[src/rtl/vga_axil_pkg.sv]
// Shared AXI4-Lite types and helpers for the VGA configuration register bank.
package vga_axil_pkg;

    typedef enum logic [1:0] {
        AXIL_RESP_OKAY   = 2'd0,
        AXIL_RESP_EXOKAY = 2'd1,
        AXIL_RESP_SLVERR = 2'd2,
        AXIL_RESP_DECERR = 2'd3
    } axil_resp_e;

    // Word index of a byte address; byte_bits is log2 of the bus width in bytes.
    function automatic logic [63:0] axil_reg_idx(input logic [63:0] addr, input int unsigned byte_bits);
        return addr >> byte_bits;
    endfunction

endpackage

[src/rtl/vga_axil_if.sv]
// AXI4-Lite bus bundle between the interconnect (master) and the register bank (slave).
interface vga_axil_if #(
    parameter int unsigned ADDR_W = 32,
    parameter int unsigned DATA_W = 32
);
    import vga_axil_pkg::*;

    logic [ADDR_W-1:0]   awaddr;
    logic                awvalid;
    logic                awready;
    logic [DATA_W-1:0]   wdata;
    logic [DATA_W/8-1:0] wstrb;
    logic                wvalid;
    logic                wready;
    axil_resp_e          bresp;
    logic                bvalid;
    logic                bready;
    logic [ADDR_W-1:0]   araddr;
    logic                arvalid;
    logic                arready;
    logic [DATA_W-1:0]   rdata;
    axil_resp_e          rresp;
    logic                rvalid;
    logic                rready;

    modport master (
        output awaddr, awvalid, wdata, wstrb, wvalid, bready, araddr, arvalid, rready,
        input  awready, wready, bresp, bvalid, arready, rdata, rresp, rvalid
    );

    modport slave (
        input  awaddr, awvalid, wdata, wstrb, wvalid, bready, araddr, arvalid, rready,
        output awready, wready, bresp, bvalid, arready, rdata, rresp, rvalid
    );

endinterface

[src/rtl/vga_axil_hold_buf.sv]
// One-entry hold buffer: accepts a payload when empty, keeps it until popped.
module vga_axil_hold_buf #(
    parameter type T = logic [7:0]
) (
    input  logic clk,
    input  logic arst,
    input  logic in_valid,
    output logic in_ready,
    input  T     in_data,
    output logic out_valid,
    output T     out_data,
    input  logic out_pop
);

    logic full_r;
    T     data_r;

    // Pop has priority; a pop and a refill never share an edge since in_ready is low while full.
    always_ff @(posedge clk or posedge arst) begin
        if (arst) begin
            full_r <= 1'b0;
            data_r <= '0;
        end else if (out_pop) begin
            full_r <= 1'b0;
        end else if (in_valid && !full_r) begin
            full_r <= 1'b1;
            data_r <= in_data;
        end
    end

    assign in_ready  = !full_r;
    assign out_valid = full_r;
    assign out_data  = data_r;

endmodule

[src/rtl/vga_axil_regs.sv]
// AXI4-Lite register bank for VGA configuration: byte-strobed RW registers,
// read-only hardware-sourced slots and SLVERR on out-of-range or RO writes.
module vga_axil_regs #(
    parameter int unsigned         DATA_W    = 32,
    parameter int unsigned         ADDR_W    = 32,
    parameter int unsigned         REG_NUM   = 16,
    parameter logic [REG_NUM-1:0]  RO_MASK   = '0,
    parameter logic [DATA_W-1:0]   RESET_VAL = '0
) (
    input  logic                            clk_i,
    input  logic                            arst_i,
    vga_axil_if.slave                       axil,
    output logic [REG_NUM-1:0][DATA_W-1:0]  regs_o,
    input  logic [REG_NUM-1:0][DATA_W-1:0]  ro_data_i,
    output logic [REG_NUM-1:0]              wr_pulse_o
);
    import vga_axil_pkg::*;

    localparam int unsigned STRB_W = DATA_W / 8;
    localparam int unsigned OFS_W  = $clog2(STRB_W);
    localparam int unsigned IDX_W  = (REG_NUM > 1) ? $clog2(REG_NUM) : 1;

    typedef struct packed {
        logic [ADDR_W-1:0] addr;
    } aw_pld_t;

    typedef struct packed {
        logic [DATA_W-1:0] data;
        logic [STRB_W-1:0] strb;
    } w_pld_t;

    aw_pld_t aw_in_s, aw_buf_s;
    w_pld_t  w_in_s, w_buf_s;
    logic    aw_ready_s, aw_full_s, w_ready_s, w_full_s;
    logic    commit_s;

    logic [REG_NUM-1:0][DATA_W-1:0] regs_r;
    logic [REG_NUM-1:0]             wr_pulse_r;
    logic                           bvalid_r;
    axil_resp_e                     bresp_r;
    logic                           rvalid_r;
    axil_resp_e                     rresp_r;
    logic [DATA_W-1:0]              rdata_r;

    assign aw_in_s.addr = axil.awaddr;
    assign w_in_s.data  = axil.wdata;
    assign w_in_s.strb  = axil.wstrb;

    vga_axil_hold_buf #(.T(aw_pld_t)) u_aw_buf (
        .clk       (clk_i),
        .arst      (arst_i),
        .in_valid  (axil.awvalid),
        .in_ready  (aw_ready_s),
        .in_data   (aw_in_s),
        .out_valid (aw_full_s),
        .out_data  (aw_buf_s),
        .out_pop   (commit_s)
    );

    vga_axil_hold_buf #(.T(w_pld_t)) u_w_buf (
        .clk       (clk_i),
        .arst      (arst_i),
        .in_valid  (axil.wvalid),
        .in_ready  (w_ready_s),
        .in_data   (w_in_s),
        .out_valid (w_full_s),
        .out_data  (w_buf_s),
        .out_pop   (commit_s)
    );

    // Write decode on the buffered address
    logic [63:0]        aw_idx_s;
    logic [IDX_W-1:0]   aw_sel_s;
    logic               aw_in_range_s;
    logic               wr_ok_s;
    axil_resp_e         wr_resp_s;
    logic [DATA_W-1:0]  merged_s;

    assign aw_idx_s      = axil_reg_idx(64'(aw_buf_s.addr), OFS_W);
    assign aw_sel_s      = aw_idx_s[IDX_W-1:0];
    assign aw_in_range_s = (aw_idx_s < 64'(REG_NUM));
    assign commit_s      = aw_full_s && w_full_s && (!bvalid_r || axil.bready);

    // Byte-merge the buffered write into the addressed register and pick the response.
    always_comb begin
        wr_ok_s   = 1'b0;
        wr_resp_s = AXIL_RESP_OKAY;
        merged_s  = '0;
        if (aw_in_range_s && !RO_MASK[aw_sel_s]) begin
            wr_ok_s = |w_buf_s.strb;
            for (int b = 0; b < int'(STRB_W); b++) begin
                if (w_buf_s.strb[b]) begin
                    merged_s[b*8 +: 8] = w_buf_s.data[b*8 +: 8];
                end else begin
                    merged_s[b*8 +: 8] = regs_r[aw_sel_s][b*8 +: 8];
                end
            end
        end else begin
            wr_resp_s = AXIL_RESP_SLVERR;
        end
    end

    // Register storage, write strobes and the B channel.
    always_ff @(posedge clk_i or posedge arst_i) begin
        if (arst_i) begin
            regs_r     <= {REG_NUM{RESET_VAL}};
            wr_pulse_r <= '0;
            bvalid_r   <= 1'b0;
            bresp_r    <= AXIL_RESP_OKAY;
        end else begin
            wr_pulse_r <= '0;
            if (commit_s) begin
                bvalid_r <= 1'b1;
                bresp_r  <= wr_resp_s;
                if (wr_ok_s) begin
                    regs_r[aw_sel_s]     <= merged_s;
                    wr_pulse_r[aw_sel_s] <= 1'b1;
                end
            end else if (axil.bready) begin
                bvalid_r <= 1'b0;
            end
        end
    end

    // Read decode; regs_r is sampled before any same-edge commit lands
    logic [63:0]      ar_idx_s;
    logic [IDX_W-1:0] ar_sel_s;
    logic             ar_in_range_s;
    logic             ar_ready_s;

    assign ar_idx_s      = axil_reg_idx(64'(axil.araddr), OFS_W);
    assign ar_sel_s      = ar_idx_s[IDX_W-1:0];
    assign ar_in_range_s = (ar_idx_s < 64'(REG_NUM));
    assign ar_ready_s    = !rvalid_r || axil.rready;

    // R channel: capture read data on the AR handshake, hold until accepted.
    always_ff @(posedge clk_i or posedge arst_i) begin
        if (arst_i) begin
            rvalid_r <= 1'b0;
            rresp_r  <= AXIL_RESP_OKAY;
            rdata_r  <= '0;
        end else if (axil.arvalid && ar_ready_s) begin
            rvalid_r <= 1'b1;
            if (ar_in_range_s) begin
                rresp_r <= AXIL_RESP_OKAY;
                rdata_r <= RO_MASK[ar_sel_s] ? ro_data_i[ar_sel_s] : regs_r[ar_sel_s];
            end else begin
                rresp_r <= AXIL_RESP_SLVERR;
                rdata_r <= '0;
            end
        end else if (axil.rready) begin
            rvalid_r <= 1'b0;
        end
    end

    assign axil.awready = aw_ready_s;
    assign axil.wready  = w_ready_s;
    assign axil.bvalid  = bvalid_r;
    assign axil.bresp   = bresp_r;
    assign axil.arready = ar_ready_s;
    assign axil.rvalid  = rvalid_r;
    assign axil.rresp   = rresp_r;
    assign axil.rdata   = rdata_r;
    assign regs_o       = regs_r;
    assign wr_pulse_o   = wr_pulse_r;

endmodule

[src/flat_wrapper.sv]
// flat-port wrapper written by rule: the top's interface ports become plain ports
module vga_axil_regs_flat import vga_axil_pkg::*;
#(
    parameter int unsigned         DATA_W    = 32,
    parameter int unsigned         ADDR_W    = 32,
    parameter int unsigned         REG_NUM   = 16,
    parameter logic [REG_NUM-1:0]  RO_MASK   = '0,
    parameter logic [DATA_W-1:0]   RESET_VAL = '0
)
  (clk_i, arst_i, regs_o, ro_data_i, wr_pulse_o, axil_awaddr, axil_awvalid, axil_wdata, axil_wstrb, axil_wvalid, axil_bready, axil_araddr, axil_arvalid, axil_rready, axil_awready, axil_wready, axil_bresp, axil_bvalid, axil_arready, axil_rdata, axil_rresp, axil_rvalid);
  vga_axil_if #(.ADDR_W(ADDR_W), .DATA_W(DATA_W)) axil_i ();
  input  logic clk_i;
  input  logic arst_i;
  output logic [REG_NUM-1:0][DATA_W-1:0] regs_o;
  input  logic [REG_NUM-1:0][DATA_W-1:0] ro_data_i;
  output logic [REG_NUM-1:0] wr_pulse_o;
  input wire logic [$bits(axil_i.awaddr)-1:0] axil_awaddr;
  input wire logic [$bits(axil_i.awvalid)-1:0] axil_awvalid;
  input wire logic [$bits(axil_i.wdata)-1:0] axil_wdata;
  input wire logic [$bits(axil_i.wstrb)-1:0] axil_wstrb;
  input wire logic [$bits(axil_i.wvalid)-1:0] axil_wvalid;
  input wire logic [$bits(axil_i.bready)-1:0] axil_bready;
  input wire logic [$bits(axil_i.araddr)-1:0] axil_araddr;
  input wire logic [$bits(axil_i.arvalid)-1:0] axil_arvalid;
  input wire logic [$bits(axil_i.rready)-1:0] axil_rready;
  output wire logic [$bits(axil_i.awready)-1:0] axil_awready;
  output wire logic [$bits(axil_i.wready)-1:0] axil_wready;
  output wire logic [$bits(axil_i.bresp)-1:0] axil_bresp;
  output wire logic [$bits(axil_i.bvalid)-1:0] axil_bvalid;
  output wire logic [$bits(axil_i.arready)-1:0] axil_arready;
  output wire logic [$bits(axil_i.rdata)-1:0] axil_rdata;
  output wire logic [$bits(axil_i.rresp)-1:0] axil_rresp;
  output wire logic [$bits(axil_i.rvalid)-1:0] axil_rvalid;
  assign axil_i.awaddr = axil_awaddr;
  assign axil_i.awvalid = axil_awvalid;
  assign axil_i.wdata = axil_wdata;
  assign axil_i.wstrb = axil_wstrb;
  assign axil_i.wvalid = axil_wvalid;
  assign axil_i.bready = axil_bready;
  assign axil_i.araddr = axil_araddr;
  assign axil_i.arvalid = axil_arvalid;
  assign axil_i.rready = axil_rready;
  assign axil_awready = axil_i.awready;
  assign axil_wready = axil_i.wready;
  assign axil_bresp = axil_i.bresp;
  assign axil_bvalid = axil_i.bvalid;
  assign axil_arready = axil_i.arready;
  assign axil_rdata = axil_i.rdata;
  assign axil_rresp = axil_i.rresp;
  assign axil_rvalid = axil_i.rvalid;
  vga_axil_regs #(.DATA_W(DATA_W), .ADDR_W(ADDR_W), .REG_NUM(REG_NUM), .RO_MASK(RO_MASK), .RESET_VAL(RESET_VAL)) u_core (.clk_i(clk_i), .arst_i(arst_i), .axil(axil_i), .regs_o(regs_o), .ro_data_i(ro_data_i), .wr_pulse_o(wr_pulse_o));
endmodule
[config.mk]
export PLATFORM = ihp-sg13g2
export DESIGN_NAME = vga_axil_regs_flat
export DESIGN_NICKNAME = d
export VERILOG_FILES = /design/src/rtl/vga_axil_pkg.sv /design/src/rtl/vga_axil_if.sv /design/src/rtl/vga_axil_hold_buf.sv /design/src/rtl/vga_axil_regs.sv /design/src/flat_wrapper.sv
export SDC_FILE = /design/constraint.sdc
export NUM_CORES = 1
export LEC_CHECK = 0
export BUFFER_PORTS_ARGS = -buffer_cell sg13g2_buf_2
export CAP_MARGIN = 10
export CORE_MARGIN = 20
export CORE_UTILIZATION = 40
export DETAILED_ROUTE_END_ITERATION = 16
export PLACE_DENSITY = 0.74
export SLEW_MARGIN = 20
export SYNTH_ARGS = -nofsm -noshare
export SYNTH_HDL_FRONTEND = slang
export SYNTH_SLANG_ARGS = --single-unit
[constraint.sdc]
create_clock -name clk_i -period 21.7 [get_ports clk_i]
set_input_delay 4.34 -clock clk_i [delete_from_list [all_inputs] [get_ports clk_i]]
set_output_delay 4.34 -clock clk_i [all_outputs]
set_load 0.02 [all_outputs]
==> results.txt, run 1 <==
fin area - 74,300 sq um
run status - finished with violations
width of the die - 448 microns
Max-cap violations - 0
Yosys reg bits - 632
cts repair resizes - 0
die area - 201,000 sq um
clk sinks - 632
Hold Crit Class - register to register
final net count - 5,155
Unique masters post-synth - 33
Sw Ratio - 0.240
worst hold path depth - 2
Rows - 107
core area - 165,000 sq um
syn avg cell area - 18.3 sq um
logic gate share of total power - 0.210
Avg Vias per Cell - 7.41
Final Max Tran Viols - 0
Final WS setup - 12,730 ps
R2R depth - 16
Fin. Hold Viols - 0
vias in the first global route - 31,712
initial antenna violation count - 0
Post-Place Cells - 4,438
Worst setup SP type - input port
via count - 33,610
clock share of power - 0.296
XOR/XNOR share of the synthesized area - 0
period utilisation layout - 0.413
Hold Buf Count CTS - 0
Pre-Repair DR Iteration Count - 7
hold wc startpoint - u_core.axil.rresp[1]
share of the synthesized area in the top cell type - 0.464
sw power - 824 uW
RR Endpoint - u_core.regs_o[205]
Total Wirelength - 226,000 microns
Int Pwr - 2.60 mW
worst path arrival time - 4630 ps
ant diodes - 0
Leak - 6110 nW
Post-Route Setup TNS - 0 ps
Top FF cell, synth - dfrbpq_1
RSZ-0062 raised after global routing - no
post-route minimum period - 8970 ps
share of power burned in registers - 0.494
TritonCTS clock tree - built
non-filler instance count after layout - 4,535
gp weighted congestion - 0.590
Reg clk slew, reported paths - 30 ps
VDD IR max - 1.97 mV
starting density of the core - 0.404
P&R area growth vs syn - 11.4%
Power Dens Cells - 46.2 nW/um^2
Crit. End Element - primary output
total power - 3.43 mW
post-CTS setup repair buffer count - 0
cts bufs inserted - 96
Total GRT Usage - 0.139
dominant cell type by area after synthesis - dfrbpq_1
maximum clock frequency - 0.111 GHz
clk buf depth - 3
# fillers - 9,704
Area contributors post-synth - dfrbpq_1 46%, nand2_1 10%, mux4_1 9.4%, o21ai_1 7.8%, mux2_1 5.2%
pre-CTS WS - 12,740 ps
Worst EP required - 17,360 ps
Simple-Gate Fraction of Synth Area - 0.180
CTS root buf - buf_16
I/O pins - 1,188
r2r startpoint - u_core.u_aw_buf.out_data[3]
Clock Skew - 12.8 ps
share of cells above drive strength 1 - 0.203
commonest non-fill, non-tap cell in the layout - nand2_1
pin count of the biggest net entering global routing - 17
commonest non-fill, non-tap cells in the layout - 927 x nand2_1, 669 x buf_2, 632 x dfrbpq_1, 576 x o21ai_1, 546 x buf_1
CTS H-Tree Depth - 4
Syn Inst Count - 3,637
Die Span Y - 448 microns
# Taps - 0
Final setup viols - 0
Placed Instance Area - 69,900 sq um
post-DR wirelength/cell - 49.7 microns
sequential element share of the synthesized area - 0.464
crit-path max FO - 3
max_slew headroom - 0.566
max-fanout violation count - 1
Clk Latency, worst-skew pair - 350 ps
First DRT Iteration DRCs - 2,950
Crit Path Class - input port to primary output
DRC Markers - 0
Final ANT Viol Nets - 0
first-pass GRT wire length - 307,000 microns
mux contribution to synthesized area - 0.146
DPL Wire Length - 178,000 microns
hold endpoint - u_core.axil.rresp[1]
r2r setup slk - 17,630 ps
count of input and output buffers - 669
largest family of logic cells by synthesized area - simple AND/OR/NAND/NOR gates
Worst-Margin Slew - 1090 ps
post-synthesis compound-gate area fraction - 0.102
Syn Std Cell Area - 66,700 sq um
GRT overflow - 0
failing checks - fanout limit
Yosys warning count - 1
how the worst max path moves through the flow:
stage	endpoint	slack, ps	startpoint
finish	axil_arready	12730	axil_rready
global route	axil_arready	12720	axil_rready
CTS	axil_arready	12740	axil_rready
detailed placement	axil_arready	12740	axil_rready
global placement	axil_arready	12750	axil_rready
floorplan	u_core.axil.bresp[1]	6550	arst_i
metal layers:
metal | track usage | up-vias | wire length (microns)
Metal3 | 0.235 | 2237 | 106000
Metal2 | 0.313 | 16334 | 98300
Metal5 | 0.00100 | - | 827
Metal1 | - | 14981 | -
Metal4 | 0.0165 | 58 | 20700
worst max-delay path, cell delays in order:
cell	delay (ps)
buf_2	60
nand2b_1	110
buf_2	120
power by group through the flow:
stage / registers (mW) / clock network (mW) / logic [mW]
CTS: 1.70 / 1.00 / 0.701
global route: 1.70 / 1.04 / 0.753
global placement: 1.71 / 0 / 0.688
floorplan: 1.75 / 0 / 0.666
detailed placement: 1.71 / 0 / 0.697
finish: 1.70 / 1.02 / 0.720
per-stage QoR:
| stage | utilization | hold slack, ps |
|---|---|---|
| final | 0.450 | 300 |
| after CTS | 0.450 | 297 |
| after global placement | 0.424 | 282 |
| after global routing | 0.450 | 315 |
| after detailed placement | 0.424 | 289 |
| after floorplan | - | 299 |
synthesized netlist by cell type, types with 14 or more instances:
master    number
inv_4         16
a22oi_1       96
buf_4         99
inv_1         41
buf_8        112
mux4_1       164
buf_16        28
buf_2        115
nor4_1        66
dfrbpq_1     632
nand3b_1      29
nor2b_1       70
mux2_1       191
nand4_1       37
a21oi_1       60
o21ai_1      576
buf_1         61
nand2_1      927
nand3_1       14
nand2_2      101
nor3_2        26
nor2_1       129
and2_1        18
kinds of logic after synthesis:
group                  Yosys count
flip-flops                     632
AO/OA/AOI/OAI                  732
multiplexers                   355
buffers and inverters          472
AND/OR/NAND/NOR               1445
other                            1
flip-flops by register name, indices dropped and copies added, names as in the netlist:
| name | flops |
|---|---|
| u_core.u_aw_buf.out_valid | 1 |
| u_core.axil.bvalid | 1 |
| u_core.regs_o | 512 |
| u_core.axil.bresp | 1 |
| u_core.axil.rvalid | 1 |
| u_core.wr_pulse_o | 16 |
| u_core.u_aw_buf.out_data | 30 |
| u_core.axil.rresp | 1 |
| u_core.axil.rdata | 32 |
| u_core.u_w_buf.out_data | 36 |
| u_core.u_w_buf.out_valid | 1 |
cell type report:
cell class	instances	area [sq um]	share of cell area
sequential	632	31000	0.417
multi-input combinational	2532	28500	0.384
timing repair buffer	1215	10000	0.135
clock buffer	97	4400	0.0592
inverter	57	397	0.00535
tie	2	14.5	0.000195
Power figures use the tool's default switching activity.
==> inputs of run 2 (changes only) <==
PLACE_DENSITY = 0.77   (was 0.74)
clock period = 7.7 ns   (was 21.7 ns; I/O delays follow)
==> results.txt, run 2 (same netlist as run 1, synthesis figures left out) <==
run status - finished with violations
failing checks - fanout limit
CP max stage cell - nand4_1
r2r startpoint - u_core.u_aw_buf.out_data[5]
Final ANT Viol Nets - 0 (unchanged)
sw power - 2.31 mW (+180%)
CP peak stage delay - 890 ps (+770 ps)
Setup crit end - u_core.regs_o[252]
critical path depth - 11 (+8)
post-DR wirelength/cell - 49.5 microns (-0.55%)
Placed Instance Area - 70,000 sq um (about the same)
I/O pins - 1,188 (unchanged)
Sw Ratio - 0.239 (-0.000934)
vias in the first global route - 31,389 (-1.0%)
maximum clock frequency - 0.242 GHz
Hold Buf Count CTS - 0 (unchanged)
Avg Vias per Cell - 7.42 (+0.17%)
pin count of the biggest net entering global routing - 17 (unchanged)
# Taps - 0 (unchanged)
post-CTS setup repair buffer count - 0 (unchanged)
clk buf depth - 3 (unchanged)
Worst EP required - 7900 ps (-9460 ps)
RR Endpoint - u_core.regs_o[13]
Post-Route Setup TNS - 0 ps (unchanged)
Worst Path Buf+Inv - 6 (+4)
Final Max Tran Viols - 0 (unchanged)
Crit Path Class - input port to register
via count - 33,726 (+0.35%)
worst hold path depth - 2 (unchanged)
delay-heaviest family, CP - buffers and inverters
Power Dens Cells - 130 nW/um^2 (+180%)
Total Wirelength - 225,000 microns (-0.37%)
ant diodes - 0 (unchanged)
CTS H-Tree Depth - 4 (unchanged)
WL Metal2 - 98,600 microns (+0.36%)
VDD IR max - 5.00 mV (+150%)
Worst setup SP type - input port
share of power burned in registers - 0.495 (about the same)
TritonCTS clock tree - built
Worst-Margin Slew - 1280 ps (+196 ps)
cells along the critical path - buf_2 > nand2b_1 > and3_1 > buf_1 > nand4_1 > inv_4 > buf_1 > buf_1 > buf_1 > nand2_1 > o21ai_1
Hold Crit Class - register to register
fin area - 74,400 sq um (about the same)
r2r setup slk - 4200 ps (-13,430 ps)
crit-path max FO - 8 (+5)
RSZ-0062 raised after global routing - no
width of the die - 448 microns (unchanged)
core area - 165,000 sq um (unchanged)
Leak - 6110 nW (about the same)
pre-CTS WS - 3240 ps (-9500 ps)
initial antenna violation count - 2 (+2)
first-pass GRT wire length - 306,000 microns (-0.31%)
die area - 201,000 sq um (unchanged)
Clk Latency, worst-skew pair - 350 ps (about the same)
DRC Markers - 0 (unchanged)
cts repair resizes - 0 (unchanged)
Fin. Hold Viols - 0 (unchanged)
hold_ws - 310 ps (+9.74 ps)
R2R depth - 13 (-3)
Final setup viols - 0 (unchanged)
P&R area growth vs syn - 11.5% (about the same)
DPL Wire Length - 177,000 microns (-0.36%)
clk sinks - 632 (unchanged)
Int Pwr - 7.34 mW (+180%)
Rows - 107 (unchanged)
period utilisation layout - 0.537
Total GRT Usage - 0.139 (-0.000267)
Metal4 Routed Length - 19,700 microns (-4.8%)
Metal3 routed WL - 105,000 microns (-0.65%)
Crit. End Element - register
Max-cap violations - 0 (unchanged)
CTS root buf - buf_16
Die Span Y - 448 microns (unchanged)
commonest non-fill, non-tap cell in the layout - nand2_1
count of input and output buffers - 669 (unchanged)
First DRT Iteration DRCs - 2,940 (-0.34%)
max reg flops - 512 (unchanged)
Clock Skew - 14.3 ps (+1.53 ps)
max-fanout violation count - 1 (unchanged)
final net count - 5,163 (+0.16%)
clock share of power - 0.296 (about the same)
cell repeated most along the worst path - buf_1
logic gate share of total power - 0.209 (about the same)
starting density of the core - 0.404 (unchanged)
GRT overflow - 0 (unchanged)
max_slew headroom - 0.488 (-0.0784)
critical path launch point - axil_bready
gp weighted congestion - 0.597 (+1.1%)
worst path arrival time - 4340 ps (-290 ps)
share of cells above drive strength 1 - 0.203 (about the same)
commonest non-fill, non-tap cells in the layout - 927 x nand2_1, 670 x buf_2, 632 x dfrbpq_1, 576 x o21ai_1, 553 x buf_1
post-route minimum period - 4140 ps
Pre-Repair DR Iteration Count - 5 (-2)
cts bufs inserted - 96 (unchanged)
DR top layer - Metal5
Reg clk slew, reported paths - 20 ps (about the same)
Final WS setup - 3560 ps (-9170 ps)
[run 2: changes by cell type in the layout (fill, tap and decap cells not counted)]
cell   change
inv_2      +1
inv_1      -1
buf_1      +7
buf_2      +1
[run 2: metrics by stage]
stage	power, mW	util	cells
final	9.66	0.451	4543
after global routing	9.87	0.451	4543
after CTS	9.59	0.451	4543
after detailed placement	6.78	0.424	4446
after global placement	6.75	0.424	4446
after floorplan	6.72	-	3638
[run 2: per-layer routing]
layer	vias to the layer above	track usage
Metal1	15033	-
Metal2	16350	0.317
Metal3	2256	0.235
Metal4	87	0.0109
Metal5	-	0.00114
[run 2: area by class of cell]
class / count / area [sq um]
Multi-Input combinational cell: 2532 / 28500
Timing Repair Buffer: 1223 / 10100
Sequential cell: 632 / 31000
Inverter: 57 / 399
Tie cell: 2 / 14.5
Clock buffer: 97 / 4400
Fill cell: 9644 / 90600
[run 2: power by group through the flow]
stage | combinational [mW] | sequential (mW) | clock [mW]
final | 2.02 | 4.78 | 2.86
after floorplan | 1.88 | 4.84 | 0
after detailed placement | 1.96 | 4.82 | 0
after CTS | 1.97 | 4.78 | 2.83
after global placement | 1.93 | 4.82 | 0
after global routing | 2.12 | 4.80 | 2.95
[run 2: tightest hold or removal path: cells and delay by family, from the launching register on]
kind	cells	cell delay, ps
AO/OA/AOI/OAI	1	40
flip-flops	1	190
AND/OR/NAND/NOR	1	40
[run 2: how the worst min path moves through the flow]
stage / endpoint / start
2_1_floorplan: u_core.u_w_buf.out_data[29] / u_core.u_w_buf.out_data[29]
3_3_place_gp: u_core.axil.rresp[1] / u_core.axil.rresp[1]
3_5_place_dp: u_core.regs_o[25] / u_core.regs_o[25]
4_1_cts: u_core.regs_o[25] / u_core.regs_o[25]
5_1_grt: u_core.u_w_buf.out_data[31] / u_core.u_w_buf.out_data[31]
6_report: u_core.regs_o[25] / u_core.regs_o[25]
